==> src/rtl/led_sched_if.sv <==
// led_sched_if: event-source / fade-trigger bundle for the LED event scheduler
//  en        master->slave  grant enable (0 = accumulate only)
//  event_in  master->slave  per-source event strobes
//  clr_ovf   master->slave  clear all sticky overflow flags
//  trigger   slave->master  one-hot fade trigger pulses
//  busy      slave->master  hold-off in progress
//  pending   slave->master  any source has queued events
//  overflow  slave->master  sticky per-source event-lost flags
interface led_sched_if #(parameter int NUM_REQ = 4);
  logic en, clr_ovf, busy, pending;
  logic [NUM_REQ-1:0] event_in, trigger, overflow;
  modport master(output en, event_in, clr_ovf, input trigger, busy, pending, overflow);
  modport slave(input en, event_in, clr_ovf, output trigger, busy, pending, overflow);
endinterface

==> src/rtl/led_event_sched.sv <==
// led_event_sched: round-robin LED fade trigger scheduler with pending counters and hold-off
//  clk   system clock
//  rstn  asynchronous active-low reset
//  bus   led_sched_if slave: en/event_in/clr_ovf in, trigger/busy/pending/overflow out
module led_event_sched #(
  parameter int NUM_REQ = 4,
  parameter int PEND_BITS = 4,
  parameter int HOLD_BITS = 24,
  parameter logic [HOLD_BITS-1:0] HOLDOFF = 24'd8000000
) (
  input logic clk,
  input logic rstn,
  led_sched_if.slave bus
);
  localparam int W = $clog2(NUM_REQ);
  typedef enum logic {IDLE, HOLD} state_t;
  state_t state;
  logic [PEND_BITS-1:0] cnt [NUM_REQ];
  logic [NUM_REQ-1:0] nz, gv, trig, ovf;
  logic [W-1:0] ptr, win;
  logic [HOLD_BITS-1:0] hold;
  logic busy, grant;
  int j;
  // Scan downward so the nearest nonzero source after ptr is the last write.
  always_comb begin
    j = 0;
    win = ptr;
    for (int i = 0; i < NUM_REQ; i++) nz[i] = |cnt[i];
    for (int k = NUM_REQ; k >= 1; k--) begin
      j = (int'(ptr) + k) % NUM_REQ;
      win = nz[W'(j)] ? W'(j) : win;
    end
  end
  assign grant = (state == IDLE) && bus.en && |nz;
  assign gv = grant ? NUM_REQ'(1) << win : '0;
  assign bus.trigger = trig;
  assign bus.busy = busy;
  assign bus.pending = |nz;
  assign bus.overflow = ovf;
  // A grant and an event in the same cycle cancel, which also lets a saturated counter absorb a new event.
  always_ff @(posedge clk or negedge rstn)
    if (!rstn) begin
      for (int i = 0; i < NUM_REQ; i++) cnt[i] <= '0;
      ovf <= '0;
    end else begin
      for (int i = 0; i < NUM_REQ; i++) begin
        if (bus.event_in[i] && !gv[i] && !(&cnt[i])) cnt[i] <= cnt[i] + 1'b1;
        else if (!bus.event_in[i] && gv[i]) cnt[i] <= cnt[i] - 1'b1;
        ovf[i] <= !bus.clr_ovf && (ovf[i] || (bus.event_in[i] && !gv[i] && &cnt[i]));
      end
    end
  always_ff @(posedge clk or negedge rstn)
    if (!rstn) begin
      state <= IDLE;
      trig <= '0;
      busy <= 1'b0;
      hold <= '0;
      ptr <= W'(NUM_REQ - 1);
    end else if (state == IDLE) begin
      trig <= gv;
      busy <= 1'b0;
      if (grant) begin
        ptr <= win;
        hold <= HOLDOFF;
        state <= HOLD;
      end
    end else begin
      trig <= '0;
      busy <= 1'b1;
      if (hold == '0) state <= IDLE;
      else hold <= hold - 1'b1;
    end
endmodule

==> src/flat_wrapper.sv <==
// flat-port wrapper written by rule: the top's interface ports become plain ports
module led_event_sched_flat 
#(
  parameter int NUM_REQ = 4,
  parameter int PEND_BITS = 4,
  parameter int HOLD_BITS = 24,
  parameter logic [HOLD_BITS-1:0] HOLDOFF = 24'd8000000
)
  (clk, rstn, bus_en, bus_event_in, bus_clr_ovf, bus_trigger, bus_busy, bus_pending, bus_overflow);
  led_sched_if #(.NUM_REQ(NUM_REQ)) bus_i ();
  input logic clk;
  input logic rstn;
  input wire logic [$bits(bus_i.en)-1:0] bus_en;
  input wire logic [$bits(bus_i.event_in)-1:0] bus_event_in;
  input wire logic [$bits(bus_i.clr_ovf)-1:0] bus_clr_ovf;
  output wire logic [$bits(bus_i.trigger)-1:0] bus_trigger;
  output wire logic [$bits(bus_i.busy)-1:0] bus_busy;
  output wire logic [$bits(bus_i.pending)-1:0] bus_pending;
  output wire logic [$bits(bus_i.overflow)-1:0] bus_overflow;
  assign bus_i.en = bus_en;
  assign bus_i.event_in = bus_event_in;
  assign bus_i.clr_ovf = bus_clr_ovf;
  assign bus_trigger = bus_i.trigger;
  assign bus_busy = bus_i.busy;
  assign bus_pending = bus_i.pending;
  assign bus_overflow = bus_i.overflow;
  led_event_sched #(.NUM_REQ(NUM_REQ), .PEND_BITS(PEND_BITS), .HOLD_BITS(HOLD_BITS), .HOLDOFF(HOLDOFF)) u_core (.clk(clk), .rstn(rstn), .bus(bus_i));
endmodule
==> config.mk <==
export PLATFORM = ihp-sg13g2
export DESIGN_NAME = led_event_sched_flat
export DESIGN_NICKNAME = d
export VERILOG_FILES = /design/src/rtl/led_sched_if.sv /design/src/rtl/led_event_sched.sv /design/src/flat_wrapper.sv
export SDC_FILE = /design/constraint.sdc
export NUM_CORES = 1
export LEC_CHECK = 0
export ABC_CLOCK_PERIOD_IN_PS = 2500
export BUFFER_PORTS_ARGS = -buffer_cell sg13g2_buf_2
export CAP_MARGIN = 20
export CELL_PAD_IN_SITES_DETAIL_PLACEMENT = 0
export CELL_PAD_IN_SITES_GLOBAL_PLACEMENT = 1
export CORE_MARGIN = 20
export CORE_UTILIZATION = 40
export DETAILED_ROUTE_END_ITERATION = 7
export PLACE_DENSITY = 0.76
export SYNTH_ARGS = -nofsm -noshare
export SYNTH_HDL_FRONTEND = slang
export SYNTH_SLANG_ARGS = --single-unit
export TNS_END_PERCENT = 5
==> constraint.sdc <==
create_clock -name clk -period 2.5 [get_ports clk]
set_clock_uncertainty 0.1 [all_clocks]
set_input_delay 0.5 -clock clk [delete_from_list [all_inputs] [get_ports clk]]
set_output_delay 0.5 -clock clk [all_outputs]
set_load 0.005 [all_outputs]
==> impl_metrics.ini, run 1 <==
[routing]
first_pass_iters = 4
vias_per_cell = 6.70
wl_um = 8440
drc_errors = 0
vias = 2385
wl_per_cell_um = 23.7
drt_iter0_markers = 105
ant_nets = 0

[setup_path]
crit_slowest_cell = nor4_1
crit_required_ns = 2.49
cp-end-kind = flip-flop
cp.arrival_ns = 1.99
path_max_fanout = 6
max_stage_delay_ns = 0.42
crit_type = flip-flop to flip-flop
crit_path_cell_trace = nor4_1, a22oi_1, nand2_1, nand4_1, nor4_1, a221oi_1, a221oi_1
start_kind = flip-flop

[floorplan]
core_area_mm2 = 0.0123
die_h_um = 153
fp.dieW_um = 153
pin_count = 18
taps = 0
rows = 29
initial_utilization_pct = 41.3
fp.dieArea_mm2 = 0.0233

[sta]
tightest_slew_ns = 0.468
drv_slew = 0
max_freq_mhz = 498
min_period_ns = 2.01
fin_ws_ns = 0.493
tns_ns = 0
drv_fanout = 0
hold_slack_ns = 0.190
period_share_pct = 80.3
slew_headroom_pct = 81.3
final-setup-viol-count = 0
timing.final.hold_violations = 0
rsz0062_at_grt = no

[synthesis]
netlist_area_mm2 = 0.00508
synth_seq_cells = 52
syn_nets = 325
seq_area_frac_synth_pct = 50.1
synth_cell_types = 30
avgSynthCellArea_um2 = 16.0
synthCells = 317
yosysWarnings = 1

[grt]
grt.total_usage_pct = 5.02
grt_max_degree = 9
antenna_found_initial = 0
overflow = 0
grt_pass1_vias = 2312
grt_pass1_wl_um = 13700

[place]
portBuffers = 17
placed_cell_area_mm2 = 0.00528
gp_congestion = 0.489
place_ws_ns = 0.488
dpl.hpwl_um = 6360

[power_and_ir_drop]
pwr-share-clk_pct = 17.0
p_per_area_mw_per_mm2 = 345
p_comb_share_pct = 15.4
p_int_uw = 1460
ir_worst_vdd_mv = 2.28
p_sw_uw = 413
pwr-share-seq_pct = 67.6
power.leakage_uw = 0.450
switching_share_pct = 22.0

[layout]
fin_area_mm2 = 0.00543
mostFrequentLayoutCells = 52 x dfrbpq_1, 29 x o21ai_1, 27 x inv_1, 26 x nor2_1, 22 x buf_1
syn2layout_area_growth_pct = 6.78
diodes = 0
fin_util_pct = 44.1
nets = 362
final_common_cell = dfrbpq_1
drive_gt1_share_pct = 7.58

[clock_network]
htreeDepth = 3
clk_latency_ns = 0.24
cts_tree = built
cts_hold_buf = 0
clock_path_buffers = 2
postCtsResizedCells = 0
cts_sinks = 52
cts_buffers = 9
clk_pin_slew_worst_paths_ns = 0.05
cts_setup_buffers = 0
cts-root-buf = buf_4

[job]
cap_viol_max_count = 0

[outcome]
run_status = finished clean

[hold_path]
min_path_type = flip-flop to flip-flop
worst max-delay path, delay by kind of cell, from the launching register on:
kind / cells / cell delay [ns]
and+or+nand+nor: 4 / 1.10
DFF: 1 / 0.23
AOI/OAI and AO/OA: 3 / 0.42
path summary, 6_finish.rpt:
| check | start | end | cells after the start | slack [ns] |
|---|---|---|---|---|
| max | u_core.cnt[14] | u_core.cnt[6] | 7 | 0.49 |
| max in group asynchronous | rstn | u_core.cnt[15] | 3 | 1.38 |
| min | u_core.bus.overflow[3] | u_core.bus.overflow[3] | 2 | 0.19 |
| min reg2reg | u_core.bus.overflow[3] | u_core.bus.overflow[3] | 2 | 0.19 |
| max reg2reg | u_core.cnt[14] | u_core.cnt[6] | 7 | 0.49 |
| min in group asynchronous | rstn | u_core.hold[0] | 1 | 0.39 |
metal layers:
layer | up-vias | part of all wire (%) | track usage, % | wire length (µm)
Metal2 | 1096 | 54 | 12.8 | 4540
Metal4 | 0 | 2.0 | 0 | 166
Metal5 | - | 0 | 0 | 0
Metal3 | 37 | 44 | 7.88 | 3740
Metal1 | 1252 | - | - | -
per-stage QoR:
| step | cells | total power (µW) |
|---|---|---|
| floorplan | 317 | 1480 |
| global placement | 343 | 1560 |
| detailed placement | 343 | 1560 |
| CTS | 356 | 1880 |
| global route | 356 | 1960 |
| finish | 356 | 1870 |
cells by family after synthesis:
logic type / synth area share (%)
AOI/OAI and AO/OA: 16.9
xor gates and xnor gates: 1.43
buffers and inverters: 4.85
DFF: 50.1
muxes: 1.78
and+or+nand+nor: 24.9
registers in the layout (all words and copies together), names as in the netlist:
signal and count:
u_core.bus.busy 1, u_core.bus.overflow 4, u_core.bus.trigger 4, u_core.cnt 16, u_core.hold 24, u_core.ptr 2
u_core.state 1
layout make-up:
type                    instances  area (µm²)
fillers                       763        6880
flip-flops and latches         52        2550
multi-input cells             229        2290
repair buffers                 39         314
clock buffers                   9         131
inverters                      23         125
clock inverters                 4        21.8
cells in the mapped netlist, drive strengths merged:
| library cell | number | area share [%] |
|---|---|---|
| a21o | 14 | 3.5 |
| a21oi | 18 | 3.2 |
| a221oi | 8 | 2.3 |
| a22oi | 13 | 2.8 |
| and2 | 10 | 1.8 |
| and3 | 1 | 0.25 |
| and4 | 4 | 1.1 |
| buf | 13 | 2.4 |
| dfrbpq | 52 | 50 |
| inv | 23 | 2.5 |
| mux2 | 5 | 1.8 |
| nand2 | 18 | 2.6 |
| nand2b | 6 | 1.1 |
| nand3 | 13 | 2.3 |
| nand3b | 1 | 0.25 |
| nand4 | 6 | 1.3 |
| nor2 | 26 | 3.7 |
| nor2b | 9 | 1.6 |
| nor3 | 16 | 2.9 |
| nor4 | 11 | 2.6 |
| o21ai | 29 | 5.2 |
| or2 | 9 | 1.6 |
| or3 | 4 | 1.0 |
| or4 | 3 | 0.86 |
| xnor2 | 4 | 1.1 |
| xor2 | 1 | 0.29 |
power groups by stage:
stage | logic, µW | registers (µW) | clock network (µW)
6_report | 288 | 1260 | 319
5_1_grt | 320 | 1270 | 368
4_1_cts | 285 | 1260 | 335
3_5_place_dp | 284 | 1280 | 0
3_3_place_gp | 280 | 1280 | 0
2_1_floorplan | 227 | 1250 | 0
No activity file was read; power rests on OpenSTA's default activity.
==> run 2, diff against run 1 <==
--- a/config.mk
+++ b/config.mk
@@ -5,7 +5,7 @@
 export SDC_FILE = /design/constraint.sdc
 export NUM_CORES = 1
 export LEC_CHECK = 0
-export ABC_CLOCK_PERIOD_IN_PS = 2500
+export ABC_CLOCK_PERIOD_IN_PS = 1850
 export BUFFER_PORTS_ARGS = -buffer_cell sg13g2_buf_2
 export CAP_MARGIN = 20
 export CELL_PAD_IN_SITES_DETAIL_PLACEMENT = 0
==> constraint.sdc (replaced) <==
create_clock -name clk -period 1.85 [get_ports clk]
set_clock_uncertainty 0.1 [all_clocks]
set_input_delay 0.37 -clock clk [delete_from_list [all_inputs] [get_ports clk]]
set_output_delay 0.37 -clock clk [all_outputs]
set_load 0.005 [all_outputs]
==> run 2 against run 1 <==
Effect of this change: clock-buffer cell count unchanged; routed wire length down 2.7%; highest routed layer unchanged; critical path depth up 1; critical endpoint is now u_core.hold[19]; total power up 35%.
==> impl_metrics.ini, run 2 (synthesis gave the netlist of run 1 again) <==
[layout]
nets = 377
drive_gt1_share_pct = 9.97
largest_reg_flops = 24
final_common_cell = dfrbpq_1
diodes = 0
fin_area_mm2 = 0.00559
syn2layout_area_growth_pct = 9.89
stdcell_count = 371
regMostFlops = u_core.hold
reg_top3 = u_core.hold (24), u_core.cnt (16)
mostFrequentLayoutCells = 52 x dfrbpq_1, 32 x buf_1, 29 x o21ai_1, 27 x inv_1, 26 x nor2_1

[floorplan]
core_area_mm2 = 0.0123
die_h_um = 153
fp.dieArea_mm2 = 0.0233
pin_count = 18
rows = 29
taps = 0
initial_utilization_pct = 41.3
fp.dieW_um = 153

[power_and_ir_drop]
p_comb_share_pct = 15.5
ir_worst_vdd_mv = 6.21
switching_share_pct = 22.1
pwr-share-clk_pct = 17.2
p_sw_uw = 560
power.leakage_uw = 0.444
p_int_uw = 1970
pwr-share-seq_pct = 67.4
p_per_area_mw_per_mm2 = 453

[setup_path]
path_max_fanout = 6
crit_slowest_cell = or4_1
cp-end-kind = flip-flop
cp.arrival_ns = 1.72
max_stage_delay_ns = 0.29
path_buf_inv = 1
crit_required_ns = 1.87
start_kind = flip-flop
crit_type = flip-flop to flip-flop
rr_startpoint = u_core.hold[0]
cp_top_family = simple AND/OR/NAND/NOR gates
startpoint = u_core.hold[0]
crit_path_cell_trace = or4_1, nor4_2, nand4_1, buf_1, or3_1, nor3_1, xnor2_1, nand2_1

[place]
dpl.hpwl_um = 6100
gp_congestion = 0.487
portBuffers = 17
place_ws_ns = 0.116
dp_cells = 357
placed_cell_area_mm2 = 0.00539

[routing]
wl_metal2_um = 4370
ant_nets = 0
drc_errors = 0
wl_um = 8220
first_pass_iters = 5
drt_iter0_markers = 119
vias_per_cell = 6.48
vias = 2405
wl_metal3_um = 3690
wl_per_cell_um = 22.2
wl_metal4_um = 163

[sta]
final-setup-viol-count = 0
slew_headroom_pct = 89.6
period_share_pct = 92.3
fin_ws_ns = 0.143
rsz0062_at_grt = no
drv_slew = 0
tightest_slew_ns = 0.260
max_freq_mhz = 586
timing.final.hold_violations = 0
drv_fanout = 0
tns_ns = 0
min_period_ns = 1.71

[grt]
antenna_found_initial = 0
grt_pass1_vias = 2397
overflow = 0
grt_pass1_wl_um = 13500
grt_max_degree = 9
grt.total_usage_pct = 4.93

[outcome]
run_status = finished clean

[clock_network]
htreeDepth = 3
cts_tree = built
cts_sinks = 52
clk_latency_ns = 0.24
clk_pin_slew_worst_paths_ns = 0.05
clock_path_buffers = 2
cts-root-buf = buf_4
cts_buffers = 9

[hold_path]
min_path_type = input pin to flip-flop
hp-start = bus_clr_ovf

[job]
cap_viol_max_count = 0
[run 2: cell types whose count changed in the layout (fill, tap and decap cells not counted)]
| cell | change |
|---|---|
| buf_2 | +3 |
| nand2_2 | +2 |
| buf_4 | +2 |
| a21oi_2 | +2 |
| buf_1 | +10 |
| nor4_2 | +1 |
| a21oi_1 | -2 |
| nand2_1 | -2 |
| nor4_1 | -1 |
[run 2: timing repair]
item                                    4_1_cts  5_1_grt
resized for setup                             0        6
endpoints found under the setup margin        0       26
setup buffers                                 0        1
hold buffers                                  0        0
[run 2: per-stage QoR]
step / hold WS (ns) / total power (µW) / utilization, %
4_1_cts: 0.173 / 2540 / 45.0
5_1_grt: 0.166 / 2650 / 45.4
3_3_place_gp: 0.173 / 2110 / 43.8
3_5_place_dp: 0.176 / 2110 / 43.8
6_report: 0.187 / 2530 / 45.4
2_1_floorplan: 0.0911 / 1990 / -
[run 2: area by class of cell]
cell class / count / area (µm²)
fill: 748 / 6730
timing repair buffer: 54 / 443
multi-input combinational: 229 / 2320
sequential: 52 / 2550
clock buffer: 9 / 131
clock inverter: 4 / 21.8
inverter: 23 / 125
[run 2: per-layer routing]
metal | vias to the layer above | global-route usage, % | share of wire [%]
Metal4 | 0 | 0.0585 | 2.0
Metal3 | 44 | 8.32 | 45
Metal1 | 1286 | - | -
Metal2 | 1075 | 11.7 | 53
Metal5 | - | 0 | 0
[run 2: power groups by stage]
stage          registers [µW]  logic (µW)  clock network (µW)
2_1_floorplan            1690         306                   0
3_3_place_gp             1720         388                   0
3_5_place_dp             1720         386                   0
4_1_cts                  1700         388                 455
5_1_grt                  1720         441                 494
6_report                 1710         391                 435
[run 2: worst paths after layout]
| check | end | slack, ns | cells after the start |
|---|---|---|---|
| setup / recovery | u_core.hold[19] | 0.14 | 8 |
| hold / removal | u_core.bus.overflow[3] | 0.19 | 2 |
| setup reg to reg | u_core.hold[19] | 0.14 | 8 |
| hold reg to reg | u_core.bus.overflow[0] | 0.19 | 2 |
| max in group asynchronous | u_core.hold[1] | 0.92 | 3 |
| min in group asynchronous | u_core.state | 0.28 | 1 |
==> run 3, diff against run 2 <==
--- a/config.mk
+++ b/config.mk
@@ -8,12 +8,10 @@
 export ABC_CLOCK_PERIOD_IN_PS = 1850
 export BUFFER_PORTS_ARGS = -buffer_cell sg13g2_buf_2
 export CAP_MARGIN = 20
-export CELL_PAD_IN_SITES_DETAIL_PLACEMENT = 0
-export CELL_PAD_IN_SITES_GLOBAL_PLACEMENT = 1
 export CORE_MARGIN = 20
 export CORE_UTILIZATION = 40
 export DETAILED_ROUTE_END_ITERATION = 7
-export PLACE_DENSITY = 0.76
+export PLACE_DENSITY = 0.65
 export SYNTH_ARGS = -nofsm -noshare
 export SYNTH_HDL_FRONTEND = slang
 export SYNTH_SLANG_ARGS = --single-unit
==> run 3 against run 2 <==
Effect of this change: clock-buffer cell count did not move; total power shrank 0.57%; first-iteration DRC count rose by 14%; global-route usage down 0.11 points; sequential share of layout area rose by 0.31 points; via count shrank 0.50%; critical endpoint is now u_core.cnt[6]; highest routed layer is now Metal5; core utilization is 0.31 points lower; sequential cell count unchanged; design area fell by 0.68%; register-to-register slack about the same; non-clock buffer count fell by 2; routed wire length is 1.1% lower.
==> impl_metrics.ini, run 3 (synthesis gave the netlist of run 1 again) <==
[routing]
ant_nets = 0
wl_um = 8130
vias = 2393
wl_metal2_um = 4370
vias_per_cell = 6.49
wl_per_cell_um = 22.0
wl_metal4_um = 185
wl_metal3_um = 3570
drt_iter0_markers = 136
drc_errors = 0
top_layer = Metal5
first_pass_iters = 4

[layout]
reg_top3 = u_core.hold (24), u_core.cnt (16)
diodes = 0
fin_area_mm2 = 0.00555
drive_gt1_share_pct = 8.67
mostFrequentLayoutCells = 52 x dfrbpq_1, 33 x buf_1, 29 x o21ai_1, 27 x inv_1, 26 x nor2_1
syn2layout_area_growth_pct = 9.14
nets = 375
final_common_cell = dfrbpq_1
regMostFlops = u_core.hold
largest_reg_flops = 24
fill_cells = 743

[sta]
period_share_pct = 92.1
tightest_slew_ns = 0.305
tns_ns = 0
rsz0062_at_grt = no
max_freq_mhz = 587
slew_headroom_pct = 87.9
hold_slack_ns = 0.180
final-setup-viol-count = 0
fin_ws_ns = 0.146
drv_fanout = 0
drv_slew = 0
timing.final.hold_violations = 0
min_period_ns = 1.70

[setup_path]
cp.arrival_ns = 1.70
crit_slowest_cell = a21oi_1
path_max_fanout = 8
rr_startpoint = u_core.cnt[5]
crit_type = flip-flop to flip-flop
crit_required_ns = 1.85
cp_common_cell = a221oi_1
startpoint = u_core.cnt[5]
cp_top_family = compound AO/OA/AOI/OAI gates
max_stage_delay_ns = 0.27
r2r_slack_ns = 0.15
crit_path_cell_trace = nor4_1, buf_1, a22oi_1, nand2b_1, and4_1, a21oi_1, a221oi_1, a221oi_1
path_buf_inv = 1
cp-end-kind = flip-flop
start_kind = flip-flop

[clock_network]
clock_path_buffers = 2
cts_tree = built
cts_sinks = 52
cts_buffers = 9
clk_pin_slew_worst_paths_ns = 0.05
htreeDepth = 3
cts_hold_buf = 0
cts-root-buf = buf_4
clk_latency_ns = 0.24

[floorplan]
die_h_um = 153
rows = 29
initial_utilization_pct = 41.3
pin_count = 18
core_area_mm2 = 0.0123
fp.dieArea_mm2 = 0.0233
fp.dieW_um = 153
taps = 0

[job]
cap_viol_max_count = 0

[power_and_ir_drop]
p_per_area_mw_per_mm2 = 454
p_total_uw = 2520
ir_worst_vdd_mv = 5.75
power.leakage_uw = 0.447

[grt]
overflow = 0
grt_pass1_vias = 2325
antenna_found_initial = 0
grt_max_degree = 9
grt.total_usage_pct = 4.82
grt_pass1_wl_um = 13300

[outcome]
run_status = finished clean

[hold_path]
hp-start = bus_clr_ovf
min_path_type = input pin to flip-flop

[place]
dpl.hpwl_um = 6200
portBuffers = 17
gp_congestion = 0.480
place_ws_ns = 0.0108
placed_cell_area_mm2 = 0.00535
[run 3: per-layer routing]
metal | global-route usage, % | up-vias
Metal1 | - | 1282
Metal2 | 12.1 | 1061
Metal3 | 7.74 | 48
Metal4 | 0 | 2
Metal5 | 0 | -
[run 3: cell type report]
cell class / count / area, µm² / area share [%]
Timing Repair Buffer: 52 / 412 / 7.42
Clock buffer: 9 / 131 / 2.35
Clock inverter: 4 / 21.8 / 0.392
Sequential cell: 52 / 2550 / 45.9
Multi-Input combinational cell: 229 / 2310 / 41.7
Inverter: 23 / 125 / 2.26
[run 3: final timing paths]
check,end,depth (start not counted)
worst max-delay path,u_core.cnt[6],8
worst min-delay path,u_core.bus.overflow[2],2
worst max register to register,u_core.cnt[6],8
worst min register to register,u_core.hold[23],2
max in group asynchronous,u_core.hold[19],3
min in group asynchronous,u_core.cnt[5],1
[run 3: power breakdown]
part	internal [µW]	switching, µW	total (µW)
clock network	186	239	425
registers	1610	93.8	1700
logic	176	214	390
[run 3: repair_timing]
action / in CTS / in global routing
setup buffers: 0 / 3
endpoints found under the setup margin: 2 / 9
pin swaps: 0 / 1
gates resized for setup: 1 / 2
[run 3: per-stage QoR]
step           util (%)  std cells
2_1_floorplan         -        317
6_report           45.1        369
3_3_place_gp       43.5        353
4_1_cts            44.8        366
5_1_grt            45.1        369
3_5_place_dp       43.5        353
[run 3: worst register-to-register path: stages (launching register included)]
cell and delay [ns]:
dfrbpq_1 0.22, nor4_1 0.16, buf_1 0.16, a22oi_1 0.07
nand2b_1 0.17, and4_1 0.16, a21oi_1 0.27, a221oi_1 0.16
a221oi_1 0.10
